**src/rtl/insn_prefetch_queue_if.sv**
```systemverilog
// Instruction prefetch queue bus bundle.
// Groups the instruction-memory request channel and the decoder-facing queue
// head into a single interface.
//   master : the prefetch queue (drives the memory request and the queue head)
//   slave  : the environment (memory model and decoder)
// Signals:
//   imem_req_o / imem_addr_o   : read request and word address
//   imem_ack_i / imem_data_i   : request accepted, data returned in the same cycle
//   valid_o / insn_o / pc_o    : queue head
//   stall_i                    : decoder back-pressure
//   redirect_i / redirect_pc_i : flush and restart fetch at a new address
interface insn_prefetch_queue_if #(
  parameter int LEN_INSN = 32,
  parameter int LEN_ADDR = 16
);
  logic                imem_req_o;
  logic [LEN_ADDR-1:0] imem_addr_o;
  logic                imem_ack_i;
  logic [LEN_INSN-1:0] imem_data_i;
  logic                valid_o;
  logic [LEN_INSN-1:0] insn_o;
  logic [LEN_ADDR-1:0] pc_o;
  logic                stall_i;
  logic                redirect_i;
  logic [LEN_ADDR-1:0] redirect_pc_i;

  modport master (
    output imem_req_o, imem_addr_o, valid_o, insn_o, pc_o,
    input  imem_ack_i, imem_data_i, stall_i, redirect_i, redirect_pc_i
  );

  modport slave (
    input  imem_req_o, imem_addr_o, valid_o, insn_o, pc_o,
    output imem_ack_i, imem_data_i, stall_i, redirect_i, redirect_pc_i
  );
endinterface

```
**src/rtl/insn_prefetch_queue.sv**
```systemverilog
// Instruction prefetch queue.
// Fetches sequential instruction words from a single-outstanding-request
// memory into a DEPTH-entry circular FIFO of {pc, insn}. The decoder pops the
// head whenever valid_o=1 and stall_i=0. A redirect flushes the queue and
// restarts fetch at redirect_pc_i; a request that is still in flight at that
// moment is tracked in DROP so its late data is thrown away.
// Ports:
//   clk : clock, rising edge
//   rst : asynchronous, active-low reset
//   bus : insn_prefetch_queue_if.master (memory request channel + queue head)
module insn_prefetch_queue #(
  parameter int                  LEN_INSN = 32,
  parameter int                  LEN_ADDR = 16,
  parameter int                  DEPTH    = 4,   // power of two, >= 2
  parameter logic [LEN_ADDR-1:0] RESET_PC = '0
) (
  input logic                   clk,
  input logic                   rst,
  insn_prefetch_queue_if.master bus
);

  localparam int                PTR_W   = $clog2(DEPTH);
  localparam int                CNT_W   = PTR_W + 1;
  localparam logic [CNT_W-1:0]  DEPTH_C = CNT_W'(DEPTH);

  typedef enum logic [1:0] {IDLE, REQ, DROP} state_e;

  typedef struct packed {
    logic [LEN_ADDR-1:0] pc;
    logic [LEN_INSN-1:0] insn;
  } entry_t;

  state_e              state_q, state_d;
  logic                req_q, req_d;
  logic [LEN_ADDR-1:0] addr_q, addr_d;
  logic [LEN_ADDR-1:0] fetch_pc_q, fetch_pc_d;
  logic [CNT_W-1:0]    count_q, count_d;
  logic [PTR_W-1:0]    rptr_q, rptr_d;
  logic [PTR_W-1:0]    wptr_q, wptr_d;
  entry_t              mem_q [DEPTH];

  logic                push, pop;
  logic [CNT_W-1:0]    count_next;

  // Redirect wins over both queue operations; only REQ can push because DROP
  // data belongs to a flushed instruction stream.
  assign pop        = (count_q != '0) && !bus.stall_i && !bus.redirect_i;
  assign push       = (state_q == REQ) && bus.imem_ack_i && !bus.redirect_i;
  assign count_next = count_q + CNT_W'(push) - CNT_W'(pop);

  // NOTE: every always_comb output gets a default before any branch, so no
  // path can leave it unassigned and infer a latch.
  always_comb begin
    state_d    = state_q;
    req_d      = req_q;
    addr_d     = addr_q;
    fetch_pc_d = fetch_pc_q;
    count_d    = count_next;
    rptr_d     = rptr_q + PTR_W'(pop);
    wptr_d     = wptr_q + PTR_W'(push);

    if (push) fetch_pc_d = addr_q + LEN_ADDR'(1);

    if (bus.redirect_i) begin
      count_d    = '0;
      rptr_d     = '0;
      wptr_d     = '0;
      fetch_pc_d = bus.redirect_pc_i;
    end

    unique case (state_q)
      IDLE: begin
        // A redirect spends one cycle in IDLE so the new fetch_pc is in place
        // before the first request goes out.
        if (!bus.redirect_i && (count_next < DEPTH_C)) begin
          state_d = REQ;
          req_d   = 1'b1;
          addr_d  = fetch_pc_q;
        end
      end
      REQ: begin
        if (bus.redirect_i) begin
          if (bus.imem_ack_i) begin
            state_d = IDLE;
            req_d   = 1'b0;
          end else begin
            // Request stays on the bus unchanged; its data is dropped later.
            state_d = DROP;
          end
        end else if (bus.imem_ack_i) begin
          if (count_next < DEPTH_C) begin
            addr_d = addr_q + LEN_ADDR'(1);
          end else begin
            state_d = IDLE;
            req_d   = 1'b0;
          end
        end
      end
      DROP: begin
        if (!bus.redirect_i && bus.imem_ack_i) begin
          state_d = IDLE;
          req_d   = 1'b0;
        end
      end
      default: begin
        state_d = IDLE;
        req_d   = 1'b0;
      end
    endcase
  end

  // NOTE: sequential state uses non-blocking assignments so every register
  // samples the pre-edge values regardless of statement order.
  always_ff @(posedge clk or negedge rst) begin
    if (!rst) begin
      state_q    <= IDLE;
      req_q      <= 1'b0;
      addr_q     <= RESET_PC;
      fetch_pc_q <= RESET_PC;
      count_q    <= '0;
      rptr_q     <= '0;
      wptr_q     <= '0;
    end else begin
      state_q    <= state_d;
      req_q      <= req_d;
      addr_q     <= addr_d;
      fetch_pc_q <= fetch_pc_d;
      count_q    <= count_d;
      rptr_q     <= rptr_d;
      wptr_q     <= wptr_d;
    end
  end

  // NOTE: queue storage has no reset; count gates valid_o, so stale entries
  // are never visible and the array can map onto plain flops or RAM.
  always_ff @(posedge clk) begin
    if (push) mem_q[wptr_q] <= '{pc: addr_q, insn: bus.imem_data_i};
  end

  assign bus.imem_req_o  = req_q;
  assign bus.imem_addr_o = addr_q;
  assign bus.valid_o     = (count_q != '0);
  assign bus.insn_o      = mem_q[rptr_q].insn;
  assign bus.pc_o        = mem_q[rptr_q].pc;

endmodule
```
**src/flat_wrapper.sv**
```systemverilog
// flat-port wrapper written by rule: the top's interface ports become plain ports
module insn_prefetch_queue_flat 
#(
  parameter int                  LEN_INSN = 32,
  parameter int                  LEN_ADDR = 16,
  parameter int                  DEPTH    = 4,                        
  parameter logic [LEN_ADDR-1:0] RESET_PC = '0
)
  (clk, rst, bus_imem_req_o, bus_imem_addr_o, bus_valid_o, bus_insn_o, bus_pc_o, bus_imem_ack_i, bus_imem_data_i, bus_stall_i, bus_redirect_i, bus_redirect_pc_i);
  insn_prefetch_queue_if #(.LEN_INSN(LEN_INSN), .LEN_ADDR(LEN_ADDR)) bus_i ();
  input logic clk;
  input logic rst;
  output wire logic [$bits(bus_i.imem_req_o)-1:0] bus_imem_req_o;
  output wire logic [$bits(bus_i.imem_addr_o)-1:0] bus_imem_addr_o;
  output wire logic [$bits(bus_i.valid_o)-1:0] bus_valid_o;
  output wire logic [$bits(bus_i.insn_o)-1:0] bus_insn_o;
  output wire logic [$bits(bus_i.pc_o)-1:0] bus_pc_o;
  input wire logic [$bits(bus_i.imem_ack_i)-1:0] bus_imem_ack_i;
  input wire logic [$bits(bus_i.imem_data_i)-1:0] bus_imem_data_i;
  input wire logic [$bits(bus_i.stall_i)-1:0] bus_stall_i;
  input wire logic [$bits(bus_i.redirect_i)-1:0] bus_redirect_i;
  input wire logic [$bits(bus_i.redirect_pc_i)-1:0] bus_redirect_pc_i;
  assign bus_imem_req_o = bus_i.imem_req_o;
  assign bus_imem_addr_o = bus_i.imem_addr_o;
  assign bus_valid_o = bus_i.valid_o;
  assign bus_insn_o = bus_i.insn_o;
  assign bus_pc_o = bus_i.pc_o;
  assign bus_i.imem_ack_i = bus_imem_ack_i;
  assign bus_i.imem_data_i = bus_imem_data_i;
  assign bus_i.stall_i = bus_stall_i;
  assign bus_i.redirect_i = bus_redirect_i;
  assign bus_i.redirect_pc_i = bus_redirect_pc_i;
  insn_prefetch_queue #(.LEN_INSN(LEN_INSN), .LEN_ADDR(LEN_ADDR), .DEPTH(DEPTH), .RESET_PC(RESET_PC)) u_core (.clk(clk), .rst(rst), .bus(bus_i));
endmodule
```
**config.mk**
```make
export PLATFORM = ihp-sg13g2
export DESIGN_NAME = insn_prefetch_queue_flat
export DESIGN_NICKNAME = d
export VERILOG_FILES = /design/src/rtl/insn_prefetch_queue_if.sv /design/src/rtl/insn_prefetch_queue.sv /design/src/flat_wrapper.sv
export SDC_FILE = /design/constraint.sdc
export NUM_CORES = 1
export LEC_CHECK = 0
export BUFFER_PORTS_ARGS = -buffer_cell sg13g2_buf_1
export CAP_MARGIN = 25
export CORE_MARGIN = 18
export CORE_UTILIZATION = 45
export DETAILED_ROUTE_END_ITERATION = 16
export PLACE_DENSITY = 0.65
export SKIP_LAST_GASP = 1
export SLEW_MARGIN = 5
export SYNTH_ARGS = -nofsm -noshare
export SYNTH_HDL_FRONTEND = slang
export SYNTH_SLANG_ARGS = --single-unit
```
**constraint.sdc**
```tcl
create_clock -name clk -period 1.6 [get_ports clk]
set_input_delay 0.08 -clock clk [delete_from_list [all_inputs] [get_ports clk]]
set_output_delay 0.08 -clock clk [all_outputs]
set_load 0.02 [all_outputs]
```
==> summary.md, run 1 <==
| Metric | Value |
|---|---|
| Cts bufs inserted | `39` |
| CP cell instances | `nor2b_2 -> buf_1 -> and4_1 -> or4_1 -> buf_1 -> nand3_1 -> a22oi_1` |
| Cell row count | `between 50 and 60` |
| Max-fanout violation count | `0` |
| Buffers & Inverters on Critical Path | `2` |
| Final Util | `55.59%` |
| Worst setup SP type | `flop` |
| Max Cap Viol | `0` |
| CP required | `1.76 ns` |
| First-pass GRT wire length | `54,470 um` |
| CTS Sinks | `between 200 and 250` |
| RSZ-0062 raised after global routing | `no` |
| R2R cell count | `7` |
| Number of synthesized register bits | `about 230` |
| DRC Markers | `0` |
| Largest delay share family, worst path | `simple AND/OR/NAND/NOR gates` |
| Metal2 WL | `17,980 um` |
| Post-Syn Area | `0.01997 sq mm` |
| Top post-synthesis cells by count | `234 x dfrbpq_1, 182 x mux2_1, 51 x nand2_1, 48 x mux4_1, 39 x o21ai_1` |
| Area Growth Syn to Fin | `21.69%` |
| Avg Cell Area, Syn | `24.62 sq um` |
| Slew HR | `87.77%` |
| Die W | `246.6 um` |
| Worst reg-to-reg setup slack | `0.12 ns` |
| Routed wl Metal3 | `~17,000 um` |
| Syn Inst Count | `between 800 and 900` |
| Initial DRC Count | `around 230` |
| Critical Path AT | `1.64 ns` |
| WL/cell | `29.08 um` |
| Final Power | `roughly 18 mW` |
| Area share of the largest cell type after synthesis | `a little under three fifths` |
| Hold slack final | `~0.022 ns` |
| Worst Hold Depth | `2` |
| Global route overflow | `0` |
| Peak Freq | `just under 700 MHz` |
| Top post-synthesis cells by area | `dfrbpq_1 57%, mux2_1 17%, mux4_1 9.2%` |
| Power density over the cells | `748.2 mW/mm^2` |
| Tcrit/Tclk final | `92.52%` |
| Post-route ant nets | `0` |
| Yosys cell types | `36` |
| Post-Route WL | `35,050 um` |
| RR Endpoint | `u_core.bus.imem_addr_o[9]` |
| Max clock buf depth | `3` |
| Minimum clock period | `1.480 ns` |
| Outcome | `finished clean` |
| CP peak stage delay | `around 0.22 ns` |
| Filler Cells Inserted | `about 2.2k` |
| Leakage dissipation | `1380 nW` |
| Vias | `6,972` |
| Critical path class | `reg -> reg` |
| CTS tree | `done` |
| Worst Hold Class | `in -> reg` |
| Core area | `0.04371 sq mm` |
| Dpl hpwl | `26,420 um` |
| Largest net degree at the start of global routing | `9` |
| CTS H-tree depth | `3` |
| Drt pass-1 iters | `5` |
| Clock Pin Slew Worst Setup and Hold Paths | `about 0.02 ns` |
| Port Buf Inserts | `118` |
| Gpl congestion | `between 0.5 and 0.6` |
| Metal4 routed WL | `around 500 um` |
| Worst-Margin Slew | `0.3067 ns` |
| Overall Global Routing Usage | `7.611%` |
| Synth area leader | `dfrbpq_1` |
| Setup TNS Final | `0 ns` |
| Yosys warns | `1` |
| Share of cells above drive strength 1 | `7.303%` |
| Avg Vias per Cell | `5.786` |
| Slew Viols, Final | `0` |
| Sequential area share after synthesis | `57.41%` |
| Clk_skew | `0.01305 ns` |
| Vias in the first global route | `7,676` |
| VDD IR max | `between 10,000 and 15,000 uV` |
| Worst Hold Launch | `bus_imem_data_i[28]` |
| Net count, final | `1,257` |
| Worst skew pair latency | `approximately 0.29 ns` |
| Reg-to-reg startpoint | `u_core.state_q[0]` |
| Synth Flop Type | `dfrbpq_1` |
| I/O Pins | `119` |
| Most frequent CP cell | `buf_1` |
| Final setup violation count | `0` |
| WHS Endpoint | `u_core.mem_q[3][28]` |
| Critical Path Fanout Max | `8` |
| Initial core utilization | `45.68%` |
| Die area | `~0.061 sq mm` |
| Antenna violations before repair | `0` |
| Final Hold Violating Endpoints | `0` |
| Tap Cells | `0` |
| Critical-path top delay cell | `dfrbpq_1` |
| ANT cells | `0` |
| CP Capture Type | `flop` |
| Most frequent cell after synthesis | `dfrbpq_1` |
| Root Buffer | `buf_8` |
| Die Y | `about 250 um` |
==> timing repair <==
item                                    CTS  global route
endpoints found under the setup margin    0             6
hold endpoints to repair                 18             5
setup buffers                             0             3
hold buffers                             17             3
resized for setup                         0             0
==> cells by family (layout without fill, tap and decap cells) <==
group	Yosys count	count (layout)	synth area share, %
other	1	192	0.03635
AOI/OAI and AO/OA	79	79	3.958
xor gates and xnor gates	18	18	1.309
DFF	234	234	57.41
muxes	230	230	25.70
and+or+nand+nor	154	154	6.870
buffers and inverters	95	298	4.716
==> per-stage QoR <==
stage,cell area (sq um),worst slack [ns],std cells
finish,24300,0.1197,1205
global route,24300,0.003724,1205
CTS,24230,0.1376,1199
detailed placement,22240,0.1584,1140
global placement,22240,0.2191,1140
floorplan,21350,0.3913,1002
==> cell type report <==
cell class	instances	area (sq um)	share of cell area [%]
multi-input combinational	481	7555	31.09
tie	192	1393	5.735
clock buffer	42	1709	7.034
timing repair buffer	237	2074	8.535
sequential	234	11460	47.18
inverter	19	103.4	0.4256
==> worst max path at each step <==
stage	start	end	slack [ns]	depth (start not counted)
2_1_floorplan	u_core.bus.imem_addr_o[1]	u_core.bus.imem_addr_o[13]	0.39	8
3_3_place_gp	u_core.state_q[0]	u_core.bus.imem_addr_o[10]	0.22	7
3_5_place_dp	u_core.state_q[0]	u_core.bus.imem_addr_o[12]	0.16	7
4_1_cts	u_core.rptr_q[0]	bus_insn_o[31]	0.14	4
5_1_grt	u_core.state_q[0]	u_core.bus.imem_addr_o[13]	0.004	7
6_report	u_core.state_q[0]	u_core.bus.imem_addr_o[9]	0.12	7
==> metal layers <==
metal | global-route usage (%) | up-vias | part of all wire [%]
Metal1 | - | 3745 | -
Metal2 | 18.15 | 3161 | 51
Metal3 | 12.83 | 66 | 47
Metal4 | 0 | 0 | 1.4
Metal5 | 0 | - | 0
==> where the power goes <==
group,total [mW],switching (mW),internal (mW)
Combinational,2.93,1.49,1.45
Clock,5.13,1.72,3.40
Sequential,10.1,0.547,9.57
Total,18.2,3.76,14.4
==> state kept, by name, summed over array words and instances (netlist names) <==
signal and cells:
u_core.bus.imem_req_o 1, u_core.mem_q 192, u_core.count_q 3, u_core.rptr_q 2
u_core.bus.imem_addr_o 16, u_core.fetch_pc_q 16, u_core.wptr_q 2, u_core.state_q 2
==> cell usage in the layout (no fill, tap or decap), types with 16 or more instances in the layout <==
cell,count
nor2_1,20
mux2_1,182
mux4_1,48
o21ai_1,39
dlygate4sd3_1,20
buf_8,16
buf_16,33
buf_2,28
tiehi,192
nand3_1,23
xnor2_1,16
a22oi_1,22
buf_1,181
inv_1,19
and2_1,16
dfrbpq_1,234
nand2_1,51
No activity file was read; power rests on OpenSTA's default activity.
==> run 2: changes to the inputs <==
--- a/config.mk
+++ b/config.mk
@@ -7,6 +7,7 @@
 export LEC_CHECK = 0
 export BUFFER_PORTS_ARGS = -buffer_cell sg13g2_buf_1
 export CAP_MARGIN = 25
+export CORE_ASPECT_RATIO = 1.25
 export CORE_MARGIN = 18
 export CORE_UTILIZATION = 45
 export DETAILED_ROUTE_END_ITERATION = 16
==> summary.md, run 2 (same netlist as run 1, synthesis figures left out) <==
| Metric | Value |
|---|---|
| DRC Markers | `0 (unchanged)` |
| CP Capture Type | `primary output (was flop)` |
| Final Hold Violating Endpoints | `0 (unchanged)` |
| Avg Vias per Cell | `5.743 (was 5.786)` |
| Clk_skew | `0.005515 ns (was 0.01305 ns)` |
| CTS Sinks | `234 (unchanged)` |
| Setup TNS Final | `0 ns (unchanged)` |
| Final setup violation count | `0 (unchanged)` |
| Max clock buf depth | `3 (unchanged)` |
| Drt pass-1 iters | `4 (was 5)` |
| CTS H-tree depth | `3 (unchanged)` |
| Vias | `6,886 (was 6,972)` |
| Max reg flops | `192 (unchanged)` |
| Dpl hpwl | `25,970 um (was 26,420 um)` |
| GR Util Metal3 | `12.52% (was 12.83%)` |
| Core area | `0.04410 sq mm (was 0.04371 sq mm)` |
| Cts bufs inserted | `39 (unchanged)` |
| Minimum clock period | `1.477 ns (was 1.480 ns)` |
| Share of cells above drive strength 1 | `7.506% (was 7.303%)` |
| Worst Hold Class | `in -> reg (unchanged)` |
| CP required | `1.52 ns (was 1.76 ns)` |
| Post-Layout Inst Area | `0.02420 sq mm (was 0.02430 sq mm)` |
| Leakage dissipation | `1401 nW (was 1380 nW)` |
| GR Util Metal4 | `0% (unchanged)` |
| First-pass GRT wire length | `53,290 um (was 54,470 um)` |
| Peak Freq | `676.9 MHz (was 675.5 MHz)` |
| Port Buf Inserts | `118 (unchanged)` |
| Busiest grt layer | `Metal2 (unchanged)` |
| ANT cells | `0 (unchanged)` |
| Placed inst area | `0.02217 sq mm (was 0.02224 sq mm)` |
| GR Util Metal2 | `18.12% (was 18.15%)` |
| CTS tree | `done (unchanged)` |
| Largest net degree at the start of global routing | `9 (unchanged)` |
| Net count, final | `1,251 (was 1,257)` |
| Tap Cells | `0 (unchanged)` |
| Slew HR | `85.24% (was 87.77%)` |
| Cell row count | `62 (was 55)` |
| Antenna violations before repair | `0 (unchanged)` |
| Max Cap Viol | `0 (unchanged)` |
| VDD IR max | `17,490 uV (was 13,720 uV)` |
| Area Growth Syn to Fin | `21.19% (was 21.69%)` |
| Gpl congestion | `0.5115 (was 0.5171)` |
| Initial core utilization | `45.28% (was 45.68%)` |
| Initial DRC Count | `295 (was 229)` |
| Critical Path AT | `1.40 ns (was 1.64 ns)` |
| Die W | `224.4 um (was 246.6 um)` |
| Overall Global Routing Usage | `7.503% (was 7.611%)` |
| Max-fanout violation count | `0 (unchanged)` |
| Die area | `0.06093 sq mm (was 0.06083 sq mm)` |
| Worst-Margin Slew | `0.3701 ns (was 0.3067 ns)` |
| Vias in the first global route | `7,523 (was 7,676)` |
| Die Y | `271.5 um (was 246.6 um)` |
| Worst setup SP type | `flop (unchanged)` |
| Global route overflow | `0 (unchanged)` |
| Commonest non-fill, non-tap cells in the layout | `234 x dfrbpq_1, 192 x tiehi, 182 x mux2_1, 174 x buf_1, 51 x nand2_1 (was 234 x dfrbpq_1, 192 x tiehi, 182 x mux2_1, 181 x buf_1, 51 x nand2_1)` |
| Critical path class | `reg -> out (was reg -> reg)` |
| Worst skew pair latency | `0.29 ns (about the same)` |
| Most flops, register | `u_core.mem_q (unchanged)` |
| Outcome | `finished clean (unchanged)` |
| RSZ-0062 raised after global routing | `yes (was no)` |
| Power density over the cells | `749.7 mW/mm^2 (was 748.2 mW/mm^2)` |
| I/O Pins | `119 (unchanged)` |
| Slew Viols, Final | `0 (unchanged)` |
| Tcrit/Tclk final | `92.33% (was 92.52%)` |
| Post-route ant nets | `0 (unchanged)` |
| Clock Pin Slew Worst Setup and Hold Paths | `0.02 ns (about the same)` |
| WL/cell | `28.69 um (was 29.08 um)` |
| Post-Route WL | `34,400 um (was 35,050 um)` |
| Commonest non-fill, non-tap cell in the layout | `dfrbpq_1 (unchanged)` |
| Root Buffer | `buf_8 (unchanged)` |
| Critical Path Fanout Max | `8 (unchanged)` |
run 2: cell types whose count changed in the layout (fill, tap and decap cells not counted):
| cell | previous run | this run |
|---|---|---|
| buf_2 | 28 | 31 |
| buf_4 | 1 | 5 |
| buf_1 | 181 | 174 |
| dlygate4sd3_1 | 20 | 19 |
| buf_8 | 16 | 11 |
run 2: final timing paths:
kind / endpoint / cells after the start / startpoint / slack (ns)
hold reg to reg: u_core.mem_q[3][35] / 2 / u_core.mem_q[3][35] / 0.28
max in group asynchronous: u_core.bus.imem_addr_o[14] / 3 / rst / 1.05
setup / recovery: bus_insn_o[17] / 4 / u_core.rptr_q[0] / 0.12
min in group asynchronous: u_core.fetch_pc_q[10] / 1 / rst / 0.10
hold / removal: u_core.mem_q[3][24] / 2 / bus_imem_data_i[24] / 0.03
setup reg to reg: u_core.bus.imem_addr_o[14] / 7 / u_core.state_q[0] / 0.16
run 2: metal layers:
| layer | share of wire [%] | vias to the layer above | wire (um) |
|---|---|---|---|
| Metal5 | 0 | - | 0 |
| Metal4 | 0.86 | 0 | 296 |
| Metal3 | 46 | 55 | 15900 |
| Metal2 | 53 | 3092 | 18200 |
| Metal1 | - | 3739 | - |
run 2: cell type report:
| class | count | area, sq um |
|---|---|---|
| Fill cell | 2287 | 19900 |
| Sequential cell | 234 | 11460 |
| Multi-Input combinational cell | 481 | 7555 |
| Timing Repair Buffer | 231 | 1974 |
| Clock buffer | 42 | 1709 |
| Tie cell | 192 | 1393 |
| Inverter | 19 | 103.4 |
run 2: where the power goes:
part	switching, mW	internal [mW]	total (mW)
Sequential	0.519	9.57	10.1
Clock	1.73	3.40	5.13
Combinational	1.48	1.44	2.92
run 2: metrics by stage:
step           power, mW  instances  setup slack, ns  utilization, %  hold slack, ns
4_1_cts            18.28       1193          0.03960           54.67        0.001004
2_1_floorplan      12.13       1002           0.3913               -          0.1770
3_5_place_dp       13.08       1137           0.1514           50.28          0.2499
5_1_grt            18.83       1199        0.0001904           54.88      0.00008410
6_report           18.14       1199           0.1228           54.88         0.02528
3_3_place_gp       13.05       1137           0.1851           50.28          0.2463
run 2: critical path, stage by stage (launching register included):
cell and delay, ns:
dfrbpq_1 0.39, buf_8 0.19, buf_4 0.16, mux4_1 0.25, buf_1 0.12
run 2: repair_timing:
item | 4_1_cts | 5_1_grt
hold endpoints to repair | 14 | 7
hold buffers | 14 | 5
setup buffers | 0 | 1
gates resized for setup | 0 | 1
endpoints found under the setup margin | 0 | 6
==> run 3: changes to the inputs <==
--- a/config.mk
+++ b/config.mk
@@ -12,8 +12,8 @@
 export CORE_UTILIZATION = 45
 export DETAILED_ROUTE_END_ITERATION = 16
 export PLACE_DENSITY = 0.65
+export SETUP_SLACK_MARGIN = 0.15
 export SKIP_LAST_GASP = 1
-export SLEW_MARGIN = 5
 export SYNTH_ARGS = -nofsm -noshare
 export SYNTH_HDL_FRONTEND = slang
 export SYNTH_SLANG_ARGS = --single-unit
==> summary.md, run 3 (same netlist as run 1, synthesis figures left out) <==
| Metric | Value |
|---|---|
| Tap Cells | `0 (unchanged)` |
| Routed wl Metal3 | `15,900 um (unchanged)` |
| DRC Markers | `0 (unchanged)` |
| WL/cell | `28.51 um (was 28.69 um)` |
| Initial DRC Count | `274 (was 295)` |
| Root Buffer | `buf_8 (unchanged)` |
| Cell row count | `62 (unchanged)` |
| CP required | `1.76 ns (was 1.52 ns)` |
| Area Growth Syn to Fin | `22.09% (was 21.19%)` |
| Final setup violation count | `0 (unchanged)` |
| Tcrit/Tclk final | `86.17% (was 92.33%)` |
| Final std cells w/o fill | `1,209 (was 1,199)` |
| Worst Hold Class | `in -> reg (unchanged)` |
| Dpl hpwl | `25,970 um (unchanged)` |
| Core area | `0.04410 sq mm (unchanged)` |
| Max-fanout violation count | `0 (unchanged)` |
| Minimum clock period | `1.379 ns (was 1.477 ns)` |
| Worst setup SP type | `flop (unchanged)` |
| Hold slack final | `0.02600 ns (was 0.02528 ns)` |
| Port Buf Inserts | `118 (unchanged)` |
| Slew Viols, Final | `0 (unchanged)` |
| Cts bufs inserted | `39 (unchanged)` |
| Post-route ant nets | `0 (unchanged)` |
| Worst Slack Setup Final | `0.2213 ns (was 0.1228 ns)` |
| Critical path class | `reg -> reg (was reg -> out)` |
| Metal2 WL | `18,380 um (was 18,200 um)` |
| Highest routed layer | `Metal4 (unchanged)` |
| Max reg flops | `192 (unchanged)` |
| Clk_skew | `0.004902 ns (was 0.005515 ns)` |
| Leakage dissipation | `1394 nW (was 1401 nW)` |
| Commonest non-fill, non-tap cell in the layout | `dfrbpq_1 (unchanged)` |
| Vias | `6,909 (was 6,886)` |
| Worst skew pair latency | `0.29 ns (about the same)` |
| Critical Path Fanout Max | `6 (was 8)` |
| Slew HR | `89.01% (was 85.24%)` |
| Avg Vias per Cell | `5.715 (was 5.743)` |
| Metal4 routed WL | `190 um (was 296 um)` |
| Net count, final | `1,261 (was 1,251)` |
| Critical Path AT | `1.54 ns (was 1.40 ns)` |
| Power density over the cells | `745.1 mW/mm^2 (was 749.7 mW/mm^2)` |
| Die Y | `271.5 um (unchanged)` |
| Overall Global Routing Usage | `7.505% (was 7.503%)` |
| CTS H-tree depth | `3 (unchanged)` |
| Worst-Margin Slew | `0.2757 ns (was 0.3701 ns)` |
| Antenna violations before repair | `0 (unchanged)` |
| Share of cells above drive strength 1 | `8.437% (was 7.506%)` |
| Setup TNS Final | `0 ns (unchanged)` |
| Final Hold Violating Endpoints | `0 (unchanged)` |
| Initial core utilization | `45.28% (unchanged)` |
| Post-Route WL | `34,470 um (was 34,400 um)` |
| Outcome | `finished clean (unchanged)` |
| Drt pass-1 iters | `4 (unchanged)` |
| DP Cell Count | `1,137 (unchanged)` |
| Gpl congestion | `0.5115 (unchanged)` |
| CP Capture Type | `flop (was primary output)` |
| Die area | `0.06093 sq mm (unchanged)` |
| CTS tree | `done (unchanged)` |
| ANT cells | `0 (unchanged)` |
| Peak Freq | `725.3 MHz (was 676.9 MHz)` |
| Largest net degree at the start of global routing | `9 (unchanged)` |
| RSZ-0062 raised after global routing | `yes (unchanged)` |
| VDD IR max | `16,540 uV (was 17,490 uV)` |
| I/O Pins | `119 (unchanged)` |
| Vias in the first global route | `7,521 (was 7,523)` |
| Die W | `224.4 um (unchanged)` |
| Clock Pin Slew Worst Setup and Hold Paths | `0.02 ns (about the same)` |
| Commonest non-fill, non-tap cells in the layout | `232 x dfrbpq_1, 192 x tiehi, 182 x mux2_1, 176 x buf_1, 51 x nand2_1 (was 234 x dfrbpq_1, 192 x tiehi, 182 x mux2_1, 174 x buf_1, 51 x nand2_1)` |
| Max clock buf depth | `3 (unchanged)` |
| Most flops, register | `u_core.mem_q (unchanged)` |
| Place WS | `0.1514 ns (unchanged)` |
| First-pass GRT wire length | `53,300 um (was 53,290 um)` |
| Max Cap Viol | `0 (unchanged)` |
| CTS Sinks | `234 (unchanged)` |
| Global route overflow | `0 (unchanged)` |
==> run 3: routing by layer <==
layer   track usage (%)  up-vias
Metal5                0        -
Metal4                0        0
Metal3            12.52       39
Metal2            18.12     3108
Metal1                -     3762
==> run 3: final cells by class <==
class                      count  area, sq um
inverter                      19        103.4
fill                        2276        19720
sequential                   234        11470
multi-input combinational    481         7564
timing repair buffer         241         2141
tie                          192         1393
clock buffer                  42         1709
==> run 3: worst paths after layout <==
check,start,to,slack (ns),cells past startpoint
max,u_core.state_q[0],u_core.bus.imem_req_o,0.22,7
min,bus_imem_data_i[24],u_core.mem_q[3][24],0.03,2
max reg2reg,u_core.state_q[0],u_core.bus.imem_req_o,0.22,7
min reg2reg,u_core.mem_q[3][35],u_core.mem_q[3][35],0.28,2
max in group asynchronous,rst,u_core.bus.imem_addr_o[14],1.05,3
min in group asynchronous,rst,u_core.fetch_pc_q[10],0.11,1
==> run 3: per-stage QoR <==
step	power, mW	util (%)	area [sq um]
finish	18.16	55.28	24380
floorplan	12.13	-	21350
global route	18.84	55.28	24380
detailed placement	13.08	50.28	22170
CTS	18.28	54.70	24120
global placement	13.05	50.28	22170
==> run 3: where the power goes <==
part	internal, mW	total, mW	switching (mW)
combinational	1.45	2.93	1.49
sequential	9.57	10.1	0.521
clock	3.40	5.14	1.73
==> run 3: worst max-delay path, stage by stage, from the launching register on <==
cell,delay (ns)
dfrbpq_1,0.22
nor2b_2,0.17
buf_2,0.13
a21oi_1,0.10
or4_1,0.29
buf_2,0.12
a221oi_1,0.14
o21ai_1,0.09
==> run 3: what timing repair did <==
| item | 4_1_cts | 5_1_grt |
|---|---|---|
| setup buffers | 0 | 11 |
| pin swaps | 0 | 4 |
| setup endpoints to repair | 36 | 133 |
| hold buffers | 14 | 5 |
| resized for setup | 5 | 19 |
| endpoints found under the hold margin | 14 | 7 |
